===== src/rtl/perceptron_seq.sv =====
// rtl/perceptron_seq.sv - single-neuron perceptron sequencer
// One shared signed multiplier, step activation, optional learning-rule update.
module perceptron_seq #(
    parameter int N_INPUTS = 4,
    parameter int DATA_W   = 8,
    parameter int WEIGHT_W = 8,
    parameter int ACC_W    = 20,
    parameter int LR_SHIFT = 0
) (
    input  logic                         clk_i,
    input  logic                         reset_ni,
    input  logic                         start_i,
    input  logic                         train_i,
    input  logic [N_INPUTS*DATA_W-1:0]   x_i,
    input  logic                         target_i,
    input  logic                         wr_en_i,
    input  logic [$clog2(N_INPUTS+1)-1:0] wr_idx_i,
    input  logic [WEIGHT_W-1:0]          wr_data_i,
    output logic                         busy_o,
    output logic                         done_o,
    output logic                         y_o,
    output logic [ACC_W-1:0]             acc_o,
    output logic                         err_o,
    output logic [N_INPUTS*WEIGHT_W-1:0] weights_o,
    output logic [WEIGHT_W-1:0]          bias_o
);
    localparam int IDX_W  = $clog2(N_INPUTS+1);
    localparam int PROD_W = DATA_W + WEIGHT_W;
    localparam int DX_W   = DATA_W + 1;
    localparam int SUM_W  = ((WEIGHT_W > DATA_W) ? WEIGHT_W : DATA_W) + 2;
    localparam logic signed [WEIGHT_W-1:0] W_MAX = {1'b0, {(WEIGHT_W-1){1'b1}}};
    localparam logic signed [WEIGHT_W-1:0] W_MIN = {1'b1, {(WEIGHT_W-1){1'b0}}};

    typedef enum logic [2:0] {S_IDLE, S_MAC, S_ACT, S_UPD, S_DONE} state_t;

    state_t                      state_q, state_d;
    logic [IDX_W-1:0]            k_q, k_d;
    logic signed [ACC_W-1:0]     acc_q, acc_d;
    logic signed [ACC_W-1:0]     res_q, res_d;
    logic                        y_q, y_d;
    logic                        err_q, err_d;
    logic                        target_q, target_d;
    logic                        train_q, train_d;
    logic signed [DATA_W-1:0]    x_q [N_INPUTS];
    logic signed [DATA_W-1:0]    x_d [N_INPUTS];
    logic signed [WEIGHT_W-1:0]  w_q [N_INPUTS];
    logic signed [WEIGHT_W-1:0]  w_d [N_INPUTS];
    logic signed [WEIGHT_W-1:0]  bias_q, bias_d;

    logic signed [DATA_W-1:0]    x_sel;
    logic signed [WEIGHT_W-1:0]  w_sel;
    logic signed [PROD_W-1:0]    prod;
    logic signed [ACC_W-1:0]     sum_act;
    logic                        y_act;
    logic signed [DX_W-1:0]      dsel, delta;
    logic signed [SUM_W-1:0]     upd_sum, bias_sum;

    function automatic logic signed [WEIGHT_W-1:0] sat_w(input logic signed [SUM_W-1:0] v);
        if (v > SUM_W'(W_MAX)) return W_MAX;
        if (v < SUM_W'(W_MIN)) return W_MIN;
        return v[WEIGHT_W-1:0];
    endfunction

    // Datapath shared by MAC and UPD: operand pair selected by k_q.
    always_comb begin
        x_sel = '0;
        w_sel = '0;
        for (int i = 0; i < N_INPUTS; i++) begin
            if (k_q == IDX_W'(i)) begin
                x_sel = x_q[i];
                w_sel = w_q[i];
            end
        end
        prod     = PROD_W'(x_sel) * PROD_W'(w_sel);
        sum_act  = acc_q + ACC_W'(bias_q);
        y_act    = ~sum_act[ACC_W-1];
        dsel     = target_q ? DX_W'(x_sel) : -DX_W'(x_sel);
        delta    = dsel >>> LR_SHIFT;
        upd_sum  = SUM_W'(w_sel) + SUM_W'(delta);
        bias_sum = SUM_W'(bias_q) + (target_q ? SUM_W'(1) : SUM_W'(-1));
    end

    always_comb begin
        state_d  = state_q;
        k_d      = k_q;
        acc_d    = acc_q;
        res_d    = res_q;
        y_d      = y_q;
        err_d    = err_q;
        target_d = target_q;
        train_d  = train_q;
        x_d      = x_q;
        w_d      = w_q;
        bias_d   = bias_q;
        case (state_q)
            S_IDLE: begin
                if (start_i) begin
                    for (int i = 0; i < N_INPUTS; i++) x_d[i] = x_i[i*DATA_W +: DATA_W];
                    target_d = target_i;
                    train_d  = train_i;
                    acc_d    = '0;
                    k_d      = '0;
                    state_d  = S_MAC;
                end else if (wr_en_i) begin
                    for (int i = 0; i < N_INPUTS; i++) begin
                        if (wr_idx_i == IDX_W'(i)) w_d[i] = wr_data_i;
                    end
                    if (wr_idx_i == IDX_W'(N_INPUTS)) bias_d = wr_data_i;
                end
            end
            S_MAC: begin
                acc_d = acc_q + ACC_W'(prod);
                k_d   = k_q + IDX_W'(1);
                if (k_q == IDX_W'(N_INPUTS-1)) state_d = S_ACT;
            end
            S_ACT: begin
                res_d   = sum_act;
                y_d     = y_act;
                err_d   = (y_act != target_q);
                k_d     = '0;
                state_d = (train_q && (y_act != target_q)) ? S_UPD : S_DONE;
            end
            S_UPD: begin
                k_d = k_q + IDX_W'(1);
                // Weights first, bias on the extra final cycle.
                if (k_q == IDX_W'(N_INPUTS)) begin
                    bias_d  = sat_w(bias_sum);
                    state_d = S_DONE;
                end else begin
                    for (int i = 0; i < N_INPUTS; i++) begin
                        if (k_q == IDX_W'(i)) w_d[i] = sat_w(upd_sum);
                    end
                end
            end
            S_DONE:  state_d = S_IDLE;
            default: state_d = S_IDLE;
        endcase
    end

    always_ff @(posedge clk_i or negedge reset_ni) begin
        if (!reset_ni) begin
            state_q  <= S_IDLE;
            k_q      <= '0;
            acc_q    <= '0;
            res_q    <= '0;
            y_q      <= 1'b0;
            err_q    <= 1'b0;
            target_q <= 1'b0;
            train_q  <= 1'b0;
            bias_q   <= '0;
            for (int i = 0; i < N_INPUTS; i++) begin
                x_q[i] <= '0;
                w_q[i] <= '0;
            end
        end else begin
            state_q  <= state_d;
            k_q      <= k_d;
            acc_q    <= acc_d;
            res_q    <= res_d;
            y_q      <= y_d;
            err_q    <= err_d;
            target_q <= target_d;
            train_q  <= train_d;
            bias_q   <= bias_d;
            x_q      <= x_d;
            w_q      <= w_d;
        end
    end

    always_comb begin
        weights_o = '0;
        for (int i = 0; i < N_INPUTS; i++) weights_o[i*WEIGHT_W +: WEIGHT_W] = w_q[i];
    end

    assign busy_o = (state_q != S_IDLE);
    assign done_o = (state_q == S_DONE);
    assign y_o    = y_q;
    assign acc_o  = res_q;
    assign err_o  = err_q;
    assign bias_o = bias_q;

endmodule

===== config.mk =====
export PLATFORM = asap7
export DESIGN_NAME = perceptron_seq
export DESIGN_NICKNAME = d
export VERILOG_FILES = /design/src/rtl/perceptron_seq.sv
export SDC_FILE = /design/constraint.sdc
export NUM_CORES = 1
export LEC_CHECK = 0
export CORE_UTILIZATION = 49
export CORNER = TC
export CTS_BUF_LIST = BUFx8_ASAP7_75t_R
export CTS_CLUSTER_DIAMETER = 30
export DETAILED_ROUTE_END_ITERATION = 8
export DONT_BUFFER_PORTS = 1
export MAX_ROUTING_LAYER = M5
export PLACE_DENSITY = 0.66
export REMOVE_ABC_BUFFERS = 1
export SYNTH_ARGS = -nofsm -noshare
export SYNTH_HDL_FRONTEND = slang
export SYNTH_SLANG_ARGS = --single-unit

===== constraint.sdc =====
# times in ps, capacitances in fF
create_clock -name clk_i -period 870 [get_ports clk_i]
set_input_delay 174 -clock clk_i [delete_from_list [all_inputs] [get_ports clk_i]]
set_output_delay 174 -clock clk_i [all_outputs]
set_load 0.5 [all_outputs]

==> results of run 1 <==
[final timing paths]
path / startpoint / to / slack [ps] / depth (start not counted)
max: k_q[1] / acc_q[19] / -37 / 26
min: acc_o[19] / acc_o[19] / 59 / 1
max reg2reg: k_q[1] / acc_q[19] / -37 / 26
min reg2reg: acc_o[19] / acc_o[19] / 59 / 1
max in group asynchronous: reset_ni / x_q[20] / 729 / 0
min in group asynchronous: reset_ni / bias_o[5] / 81 / 0
[logic make-up (layout without fill, tap and decap cells)]
family                     Yosys count  after routing  share of synthesized area, %
adders and majority gates           97             97                          11.0
AOI/OAI and AO/OA                  302            302                          21.3
DFF                                122            122                          28.1
and+or+nand+nor                    359            359                          19.5
other                                1            122                        0.0266
buffers and inverters              269            393                          8.44
xor gates and xnor gates           119            119                          11.6
[timing repair]
item,CTS,global route
setup buffers,24,5
gates resized for setup,9,5
setup endpoints to repair,7,8
gates cloned,1,0
pin swaps,47,25
hold buffers,0,0
endpoints found under the hold margin,0,0
[layout make-up]
type                            instances  area, um^2  area share [%]
Multi-Input combinational cell        877         105            55.3
Clock buffer                           17        2.97            1.57
Clock inverter                         15        3.03            1.60
Tap cell                              134        3.91            2.06
Timing Repair Buffer                  156        14.3            7.53
Inverter                              205        9.00            4.74
Sequential cell                       122        46.2            24.4
Tie cell                              122        5.34            2.81
[cell usage in the layout, fill, tap and decap left out, types with 16 or more instances in the layout]
master | synthesis | routed
AND2x2 | 110 | 108
AND3x1 | 29 | 29
AO21x1 | 76 | 76
AO32x1 | 16 | 16
AOI21x1 | 46 | 46
BUFx3 | 5 | 144
BUFx8 | 0 | 17
DFFASRHQNx1 | 122 | 122
FAx1 | 74 | 74
INVx1 | 205 | 203
MAJx2 | 23 | 23
NAND2x1 | 68 | 64
NOR2x1 | 62 | 62
OA21x2 | 60 | 60
OAI21x1 | 23 | 23
OR2x2 | 22 | 22
OR3x1 | 38 | 38
TIEHIx1 | 1 | 122
XNOR2x2 | 88 | 88
XOR2x2 | 30 | 30
[cell usage after synthesis, drive strengths merged (2+ instances only)]
master       n  area, um^2
FA          74        15.1
OR2         22        1.92
OA211       12        1.40
AOI221       4       0.816
AO221       10        1.46
AND5         2       0.233
OR5          6       0.700
AND4        11        1.12
OA22         7        1.02
AO32        16        1.87
BUF         64        4.93
OA31         5        1.09
AND2       111        9.77
OA33        15        2.19
NAND2       69        6.09
NOR2        62        5.42
AO31         2       0.467
OR4          8       0.831
MAJ         23        3.02
OA222        2       0.350
OA21        60        6.12
XNOR2       89        14.3
INV        205        8.97
AND3        29        2.54
OAI21       23        2.68
OR3         38        3.32
AO21        76        6.65
AOI21       46        5.37
AOI22        2       0.292
OAI22       14        2.04
DFFASRHQN  122        46.2
AO22         4       0.525
XOR2        30        4.81
[flip-flops by register name, summed over array words and instances, names as in the netlist]
name / count
weights_o: 32
x_q: 32
acc_o: 20
acc_q: 20
bias_o: 8
k_q: 3
state_q: 3
err_o: 1
target_q: 1
train_q: 1
y_o: 1
[stage by stage]
| step | util (%) | setup TNS (ps) |
|---|---|---|
| CTS | 57.1 | -114 |
| finish | 57.3 | -78.0 |
| floorplan | - | -993 |
| global placement | 54.5 | -156 |
| detailed placement | 54.5 | -216 |
| global route | 57.3 | -280 |
[metal layers]
layer | vias up | share of wire, % | wire [um] | track usage (%)
M1 | 4361 | - | - | -
M2 | 6690 | 37 | 1320 | 24.9
M3 | 686 | 49 | 1770 | 21.7
M4 | 89 | 11 | 395 | 3.58
M5 | 0 | 2.7 | 98 | 2.26
M6 | 0 | 0 | 0 | -
M7 | - | 0 | 0 | -
==> impl_results.md, run 1 <==
- Run status: finished with violations
- Violated checks: setup timing
- Iteration-0 DRC Markers: 289
- Top_reg_cell synth: DFFASRHQNx1
- Vias: 11800
- Clock sink count: 122
- Unique masters post-synth: 46
- Fin area: 190 um^2
- Yosys warnings: 1
- Die Span Y: 20.3 um
- H-tree levels: 4
- Async S/R FF share, synth: 100%
- Maximum buffer depth of the clock tree: 2
- DP Cell Count: 1587
- # DRC: 0
- Cell Count, Final, Fillers Out: 1648
- RSZ-0062 raised after global routing: true
- Area Overhead vs Synth: 15.1%
- TritonCTS clock tree: done
- Syn Std Cell Area: 165 um^2
- Final WL: 3.58 mm
- First-pass GRT wire length: 5.63 mm
- Core area: 331 um^2
- Nets: 1624
- HPWL after DPL: 2.87 mm
- Hold Worst Slack: 58.9 ps
- Syn avg cell area: 0.130 um^2
- Layout fillers: 1769
- Antenna viol nets, final: 0
- Synth Register Bits: 122
- Worst Hold Class: flop to flop
- Fin Clk Skew: 5.84 ps
- CP max stage delay: 81 ps
- Post-Syn Instances: 1269
- Fmax achieved: 1.10 GHz
- Worst-Skew Late Latency: 68 ps
- Final worst slack: -37.1 ps
- Worst Tran Pin Value: 227 ps
- Max-slew violation count: 0
- Initial DRT Pass Iterations: 4
- IO Port Bufs: 0
- Fraction of layout cells with a size suffix above 1: 38.1%
- Post-synthesis sequential area ratio: 28.1%
- Crit path launch type: flop
- CP bufs+invs: 4
- Number of global-route vias before repair: 10900
- Final period utilization: 104%
- Slew HR: 29.1%
- Initial Utilization: 49.7%
- Worst path slowest cell: DFFASRHQNx1
- Rows: 67
- CP Max Fanout: 7
- Worst EP required: 913 ps
- Pre-CTS setup slack: -71.2 ps
- Num CTS Buffers: 17
- Period minus WS final: 907 ps
- Most common cell on crit path: FAx1
- Largest net degree at the start of global routing: 123
- Diode count: 0
- Die X: 20.3 um
- Final setup fails: 6
- Placed cell area: 180 um^2
- # IOs: 113
- Critical path type: flop to flop
- GPL Wtd Cong: 0.662
- Die Footprint: 413 um^2
- Total track usage: 14.0%
- Final hold vios: 0
- CP top delay family: adder cells
- Global route overflow: 0
- CP endpoint kind: flop
- Max-cap violations: 0
- WP data arrival: 950 ps
- Wire per inst: 2.17 um
- Vias per cell: 7.18
- Reg clk slew, reported paths: 19 ps
- Root buf cell: BUFx8
Power of run 1 is not shown: default switching activity piles up to over one toggle a cycle in this logic, so the estimate is an artifact.
==> inputs of run 2 (changes only) <==
--- a/config.mk
+++ b/config.mk
@@ -5,6 +5,7 @@
 export SDC_FILE = /design/constraint.sdc
 export NUM_CORES = 1
 export LEC_CHECK = 0
+export CORE_MARGIN = 2
 export CORE_UTILIZATION = 49
 export CORNER = TC
 export CTS_BUF_LIST = BUFx8_ASAP7_75t_R
==> impl_results.md, run 2 (synthesis gave the netlist of run 1 again) <==
- Fmax achieved: 1.13 GHz (+2.6%)
- Maximum buffer depth of the clock tree: 2 (unchanged)
- Layout fillers: 1777 (+0.45%)
- WP data arrival: 924 ps (-26 ps)
- Initial DRT Pass Iterations: 4 (unchanged)
- Diode count: 0 (unchanged)
- Pre-CTS setup slack: -70.1 ps (+1.09 ps)
- Final period utilization: 102% (-2.7 points)
- IO Port Bufs: 0 (unchanged)
- Nets: 1628 (+0.25%)
- H-tree levels: 4 (unchanged)
- Clock sink count: 122 (unchanged)
- Largest net degree at the start of global routing: 123 (unchanged)
- Fraction of layout cells with a size suffix above 1: 38.1% (about the same)
- Initial Utilization: 49.9% (+0.15 points)
- Slew HR: 16.5% (-13 points)
- HPWL after DPL: 3.01 mm (+4.7%)
- Hold Buf Count CTS: 0 (unchanged)
- CP Max Fanout: 7 (unchanged)
- Antenna viol nets, final: 0 (unchanged)
- Total track usage: 11.7% (-2.3 points)
- Area of the multi-input gates: 105 um^2 (about the same)
- Final WL: 3.72 mm (+3.7%)
- Max-slew violation count: 0 (unchanged)
- Reg clk slew, reported paths: 18 ps (about the same)
- Die Span Y: 22.3 um (+9.8%)
- Rows: 67 (unchanged)
- Worst EP required: 910 ps (-3 ps)
- Die Footprint: 499 um^2 (+21%)
- Iteration-0 DRC Markers: 313 (+8.3%)
- First-pass GRT wire length: 5.75 mm (+2.2%)
- Root buf cell: BUFx8
- Fin Clk Skew: 5.77 ps (-0.0695 ps)
- Core area: 330 um^2 (-0.30%)
- CP endpoint kind: flop
- Worst Hold Class: flop to flop
- # DRC: 0 (unchanged)
- Worst-Skew Late Latency: 68 ps (about the same)
- Critical path type: flop to flop
- Period minus WS final: 884 ps (-23.3 ps)
- Violated checks: setup timing
- Worst Tran Pin Value: 267 ps (+40.1 ps)
- TritonCTS clock tree: done
- Crit path launch type: flop
- Global route overflow: 0 (unchanged)
- RSZ-0062 raised after global routing: true
- Wire per inst: 2.25 um (+3.5%)
- GPL Wtd Cong: 0.664 (+0.27%)
- Vias: 11900 (+0.41%)
- Most frequent cells in the layout: INVx1 (205), BUFx3 (139), DFFASRHQNx1 (122), TIEHIx1 (122), AND2x2 (108)
- Most common cell after layout, fill and taps aside: INVx1
- Final worst slack: -13.8 ps (+23.3 ps)
- Die X: 22.3 um (+9.8%)
- # IOs: 113 (unchanged)
- Final setup fails: 3 (-3)
- Final hold vios: 0 (unchanged)
- Run status: finished with violations
- Number of global-route vias before repair: 10900 (+0.27%)
- Max-cap violations: 0 (unchanged)
- Area Overhead vs Synth: 15.4%
- Length of routed wiring on M2: 1.36 mm (+2.9%)
- Vias per cell: 7.19 (+0.17%)
- Num CTS Buffers: 17 (unchanged)
- Register Area: 46.2 um^2 (unchanged)
- M4 routed WL: 444 um (+12%)
- M3 wire length: 1.80 mm (+2.1%)
## run 2: cell types whose count changed in the layout (fill, tap and decap cells not counted), moves of 2 or more
cell     previous run  this run
BUFx6f             11        19
BUFx3             144       139
BUFx4f              0         2
INVx1             203       205
INVx2               2         0
INVx3               1         3
INVx6               1         3
INVx8               3         1
NAND2x1            64        66
NAND2x2             5         3
## run 2: worst paths after layout
path / startpoint / endpoint / slack (ps) / depth (start not counted)
max: k_q[1] / acc_q[19] / -14 / 27
min: acc_o[19] / acc_o[19] / 57 / 1
max reg2reg: k_q[1] / acc_q[19] / -14 / 27
min reg2reg: acc_o[19] / acc_o[19] / 57 / 1
max in group asynchronous: reset_ni / x_q[11] / 728 / 0
min in group asynchronous: reset_ni / bias_o[5] / 85 / 0
## run 2: timing repair
item	in CTS	in global routing
endpoints found under the setup margin	8	7
pin swaps	43	17
setup buffers	25	3
gates resized for setup	10	6
## run 2: area by class of cell
class | instances | area share [%]
tie cells | 122 | 2.81
multi-input cells | 877 | 55.1
repair buffers | 160 | 7.98
clock buffers | 17 | 1.56
well taps | 134 | 2.06
flip-flops and latches | 122 | 24.3
inverters | 205 | 4.72
clock inverters | 15 | 1.40
## run 2: routing by layer
layer  part of all wire [%]  global-route usage [%]  up-vias
M7                        0                       -        -
M6                        0                       -        0
M5                      2.9                    2.11        0
M4                       12                    3.41      100
M3                       49                    17.8      722
M2                       37                    20.4     6683
M1                        -                       -     4370
## run 2: metrics by stage
| step | TNS [ps] | std cells | hold WS, ps | cell area (um^2) | utilization [%] |
|---|---|---|---|---|---|
| after detailed placement | -216 | 1592 | 58.7 | 181 | 54.9 |
| final | -30.0 | 1652 | 57.5 | 190 | 57.6 |
| after CTS | -51.6 | 1649 | 58.2 | 190 | 57.4 |
| after global placement | -162 | 1592 | 58.2 | 181 | 54.9 |
| after global routing | -155 | 1652 | 60.1 | 190 | 57.6 |
| after floorplan | -993 | 1326 | 56.0 | 165 | - |
## run 2: worst max-delay path: stages (launching register included)
cell,delay [ps]
DFFASRHQNx1,64
BUFx6f,27
INVx1,17
BUFx3,24
AND2x2,23
AO221x2,45
BUFx3,24
BUFx3,22
XOR2x2,31
NAND2x1,24
BUFx6f,28
XNOR2x2,37
FAx1,45
INVx1,20
FAx1,43
INVx1,23
FAx1,62
XNOR2x2,41
XNOR2x2,40
OR2x2,24
OA21x2,24
AND3x1,19
OR2x2,26
OA211x2,33
AOI21x1,13
MAJx2,25
XNOR2x2,35
OAI22x1,13
Power of run 2 is left out for the same reason.
==> inputs of run 3 (changes only) <==
--- a/config.mk
+++ b/config.mk
@@ -5,6 +5,7 @@
 export SDC_FILE = /design/constraint.sdc
 export NUM_CORES = 1
 export LEC_CHECK = 0
+export ABC_AREA = 1
 export CORE_MARGIN = 2
 export CORE_UTILIZATION = 49
 export CORNER = TC
==> constraint.sdc (replaced) <==
# times in ps, capacitances in fF
create_clock -name clk_i -period 870 [get_ports clk_i]
set_input_delay 174 -clock clk_i [delete_from_list [all_inputs] [get_ports clk_i]]
set_output_delay 174 -clock clk_i [all_outputs]
set_load 10 [all_outputs]
==> impl_results.md, run 3 <==
- Cell Count, Final, Fillers Out: 1727 (+4.5%)
- Post-Syn Instances: 1368 (+7.8%)
- Async S/R FF share, synth: 100% (unchanged)
- WP data arrival: 914 ps (-10 ps)
- Slew HR: 10.6% (-6.0 points)
- # IOs: 113 (unchanged)
- M3 wire length: 1.81 mm (+0.50%)
- Synth Register Bits: 122 (unchanged)
- Initial DRT Pass Iterations: 4 (unchanged)
- CP max stage delay: 62 ps (-2 ps)
- First-pass GRT wire length: 5.72 mm (-0.56%)
- Final period utilization: 99.8% (-1.8 points)
- Yosys warnings: 1 (unchanged)
- Iteration-0 DRC Markers: 280 (-11%)
- Placed cell area: 180 um^2 (-0.72%)
- Critical path type: flop to flop
- M4 routed WL: 422 um (-5.0%)
- RSZ-0062 raised after global routing: true
- Most common cell after layout, fill and taps aside: INVx1
- Final WL: 3.67 mm (-1.3%)
- Run status: finished, final reports clean
- Worst-Skew Late Latency: 65 ps (-2 ps)
- Final hold vios: 0 (unchanged)
- Core area: 340 um^2 (+3.0%)
- Most common cell on crit path: FAx1
- Maximum buffer depth of the clock tree: 2 (unchanged)
- Root buf cell: BUFx8
- Global route overflow: 0 (unchanged)
- IO Port Bufs: 0 (unchanged)
- Fin Clk Skew: 4.19 ps (-1.58 ps)
- Length of routed wiring on M2: 1.31 mm (-3.3%)
- Max-cap violations: 0 (unchanged)
- CP endpoint kind: flop
- Number of global-route vias before repair: 10900 (-0.21%)
- Die Footprint: 510 um^2 (+2.3%)
- Fraction of layout cells with a size suffix above 1: 26.7% (-11 points)
- Yosys top cell area share: 27.3% (-0.75 points)
- Synth top area cells: DFFASRHQNx1 (27%), FAx1 (8.9%), XOR2x2 (8.8%)
- Die X: 22.6 um (+1.1%)
- Syn avg cell area: 0.124 um^2 (-4.7%)
- Hold Worst Slack: 57.2 ps (-0.280 ps)
- Post-synth top cells: INVx1 (274), NOR2x1 (143), DFFASRHQNx1 (122)
- Worst EP required: 916 ps (+6 ps)
- Initial Utilization: 49.8% (-0.12 points)
- Wire per inst: 2.12 um (-5.6%)
- Nets: 1702 (+4.5%)
- Num CTS Buffers: 17 (unchanged)
- Worst Hold Class: flop to flop
- Clock sink count: 122 (unchanged)
- Largest net degree at the start of global routing: 123 (unchanged)
- Vias: 11700 (-1.3%)
- Worst r2r path cells: 31 (+15%)
- Syn Std Cell Area: 169 um^2 (+2.8%)
- CP Max Fanout: 8 (+1)
- Top_reg_cell synth: DFFASRHQNx1
- H-tree levels: 4 (unchanged)
- Hold Buf Count CTS: 0 (unchanged)
- Synth area leader: DFFASRHQNx1
- Post-synthesis sequential area ratio: 27.3% (-0.75 points)
- Total track usage: 11.5% (-0.15 points)
- Worst Tran Pin Value: 286 ps (+19.1 ps)
- Antenna viol nets, final: 0 (unchanged)
- HPWL after DPL: 3.00 mm (-0.45%)
- Fmax achieved: 1.15 GHz (+1.8%)
- Unique masters post-synth: 44 (-4.3%)
- Period minus WS final: 868 ps (-15.5 ps)
- Worst path slowest cell: FAx1
- GPL Wtd Cong: 0.636 (-4.2%)
- Area Overhead vs Synth: 12.5%
- DP Cell Count: 1642 (+3.1%)
- Diode count: 0 (unchanged)
- Vias per cell: 6.79 (-5.6%)
- Crit path launch type: flop
- Rows: 68 (+1.5%)
- Max-slew violation count: 0 (unchanged)
- Reg clk slew, reported paths: 16 ps (-2 ps)
- Die Span Y: 22.6 um (+1.1%)
- Most numerous cell in the Yosys netlist: INVx1
- TritonCTS clock tree: done
- Most frequent cells in the layout: INVx1 (272), NOR2x1 (139), DFFASRHQNx1 (122), TIEHIx1 (122), BUFx3 (108)
- Hold Path Stages: 1 (unchanged)
- Fin area: 190 um^2 (+0.13%)
- # DRC: 0 (unchanged)
- Final setup fails: 0 (-3)
==> run 3: area by class of cell <==
cell class | instances | area (um^2)
Clock buffer | 17 | 2.97
Clock inverter | 14 | 1.41
Fill cell | 1829 | 150
Inverter | 285 | 12.8
Multi-Input combinational cell | 908 | 106
Sequential cell | 122 | 46.2
Tap cell | 136 | 3.97
Tie cell | 122 | 5.34
Timing Repair Buffer | 123 | 11.9
==> run 3: critical path, delay by kind of cell (launching register included) <==
family | cells | cell delay [ps]
buffers and inverters | 7 | 151
AND/OR/NAND/NOR | 10 | 189
adder cells (fa/ha/maj) | 5 | 240
flip-flops | 1 | 60
XOR/XNOR | 1 | 50
AO/OA/AOI/OAI | 8 | 148
==> run 3: kinds of logic (layout without fill, tap and decap cells) <==
group,count (synthesis),in the layout,share of synthesized area [%]
AND/OR/NAND/NOR,403,404,22.4
buffers and inverters,338,439,10.5
AO/OA/AOI/OAI,316,316,20.0
flip-flops,122,122,27.3
XOR/XNOR,110,110,10.5
adder cells (fa/ha/maj),78,78,9.24
other,1,122,0.0258
==> run 3: final timing paths <==
kind	start	endpoint	slack (ps)
worst max-delay path	k_q[0]	acc_q[19]	2
worst min-delay path	acc_o[19]	acc_o[19]	57
worst max register to register	k_q[0]	acc_q[19]	2
worst min register to register	acc_o[19]	acc_o[19]	57
max in group asynchronous	reset_ni	target_q	658
min in group asynchronous	reset_ni	acc_o[1]	85
==> run 3: what timing repair did <==
action                                 in CTS  in global routing
setup endpoints to repair                   4                  6
resized for setup                           5                  9
endpoints found under the hold margin       0                  0
gates cloned                                1                  0
setup buffers                              26                 27
pin swaps                                  28                 38
==> run 3: stage by stage <==
stage	utilization [%]	TNS, ps	worst slack [ps]
6_report	56.0	0	1.79
5_1_grt	56.0	-112	-35.1
4_1_cts	55.0	0	0.207
3_5_place_dp	52.9	-28.1	-16.0
3_3_place_gp	52.9	-2.76	-2.76
2_1_floorplan	-	-261	-96.0
==> run 3: routing by layer <==
metal  vias to the layer above  share of wire [%]  global-route usage [%]
M7                           -                  0                       -
M2                        6603                 36                    19.4
M4                          81                 12                    3.69
M3                         646                 49                    17.8
M6                           0                  0                       -
M5                           0                3.2                    2.29
M1                        4390                  -                       -
Power of run 3 is left out for the same reason.
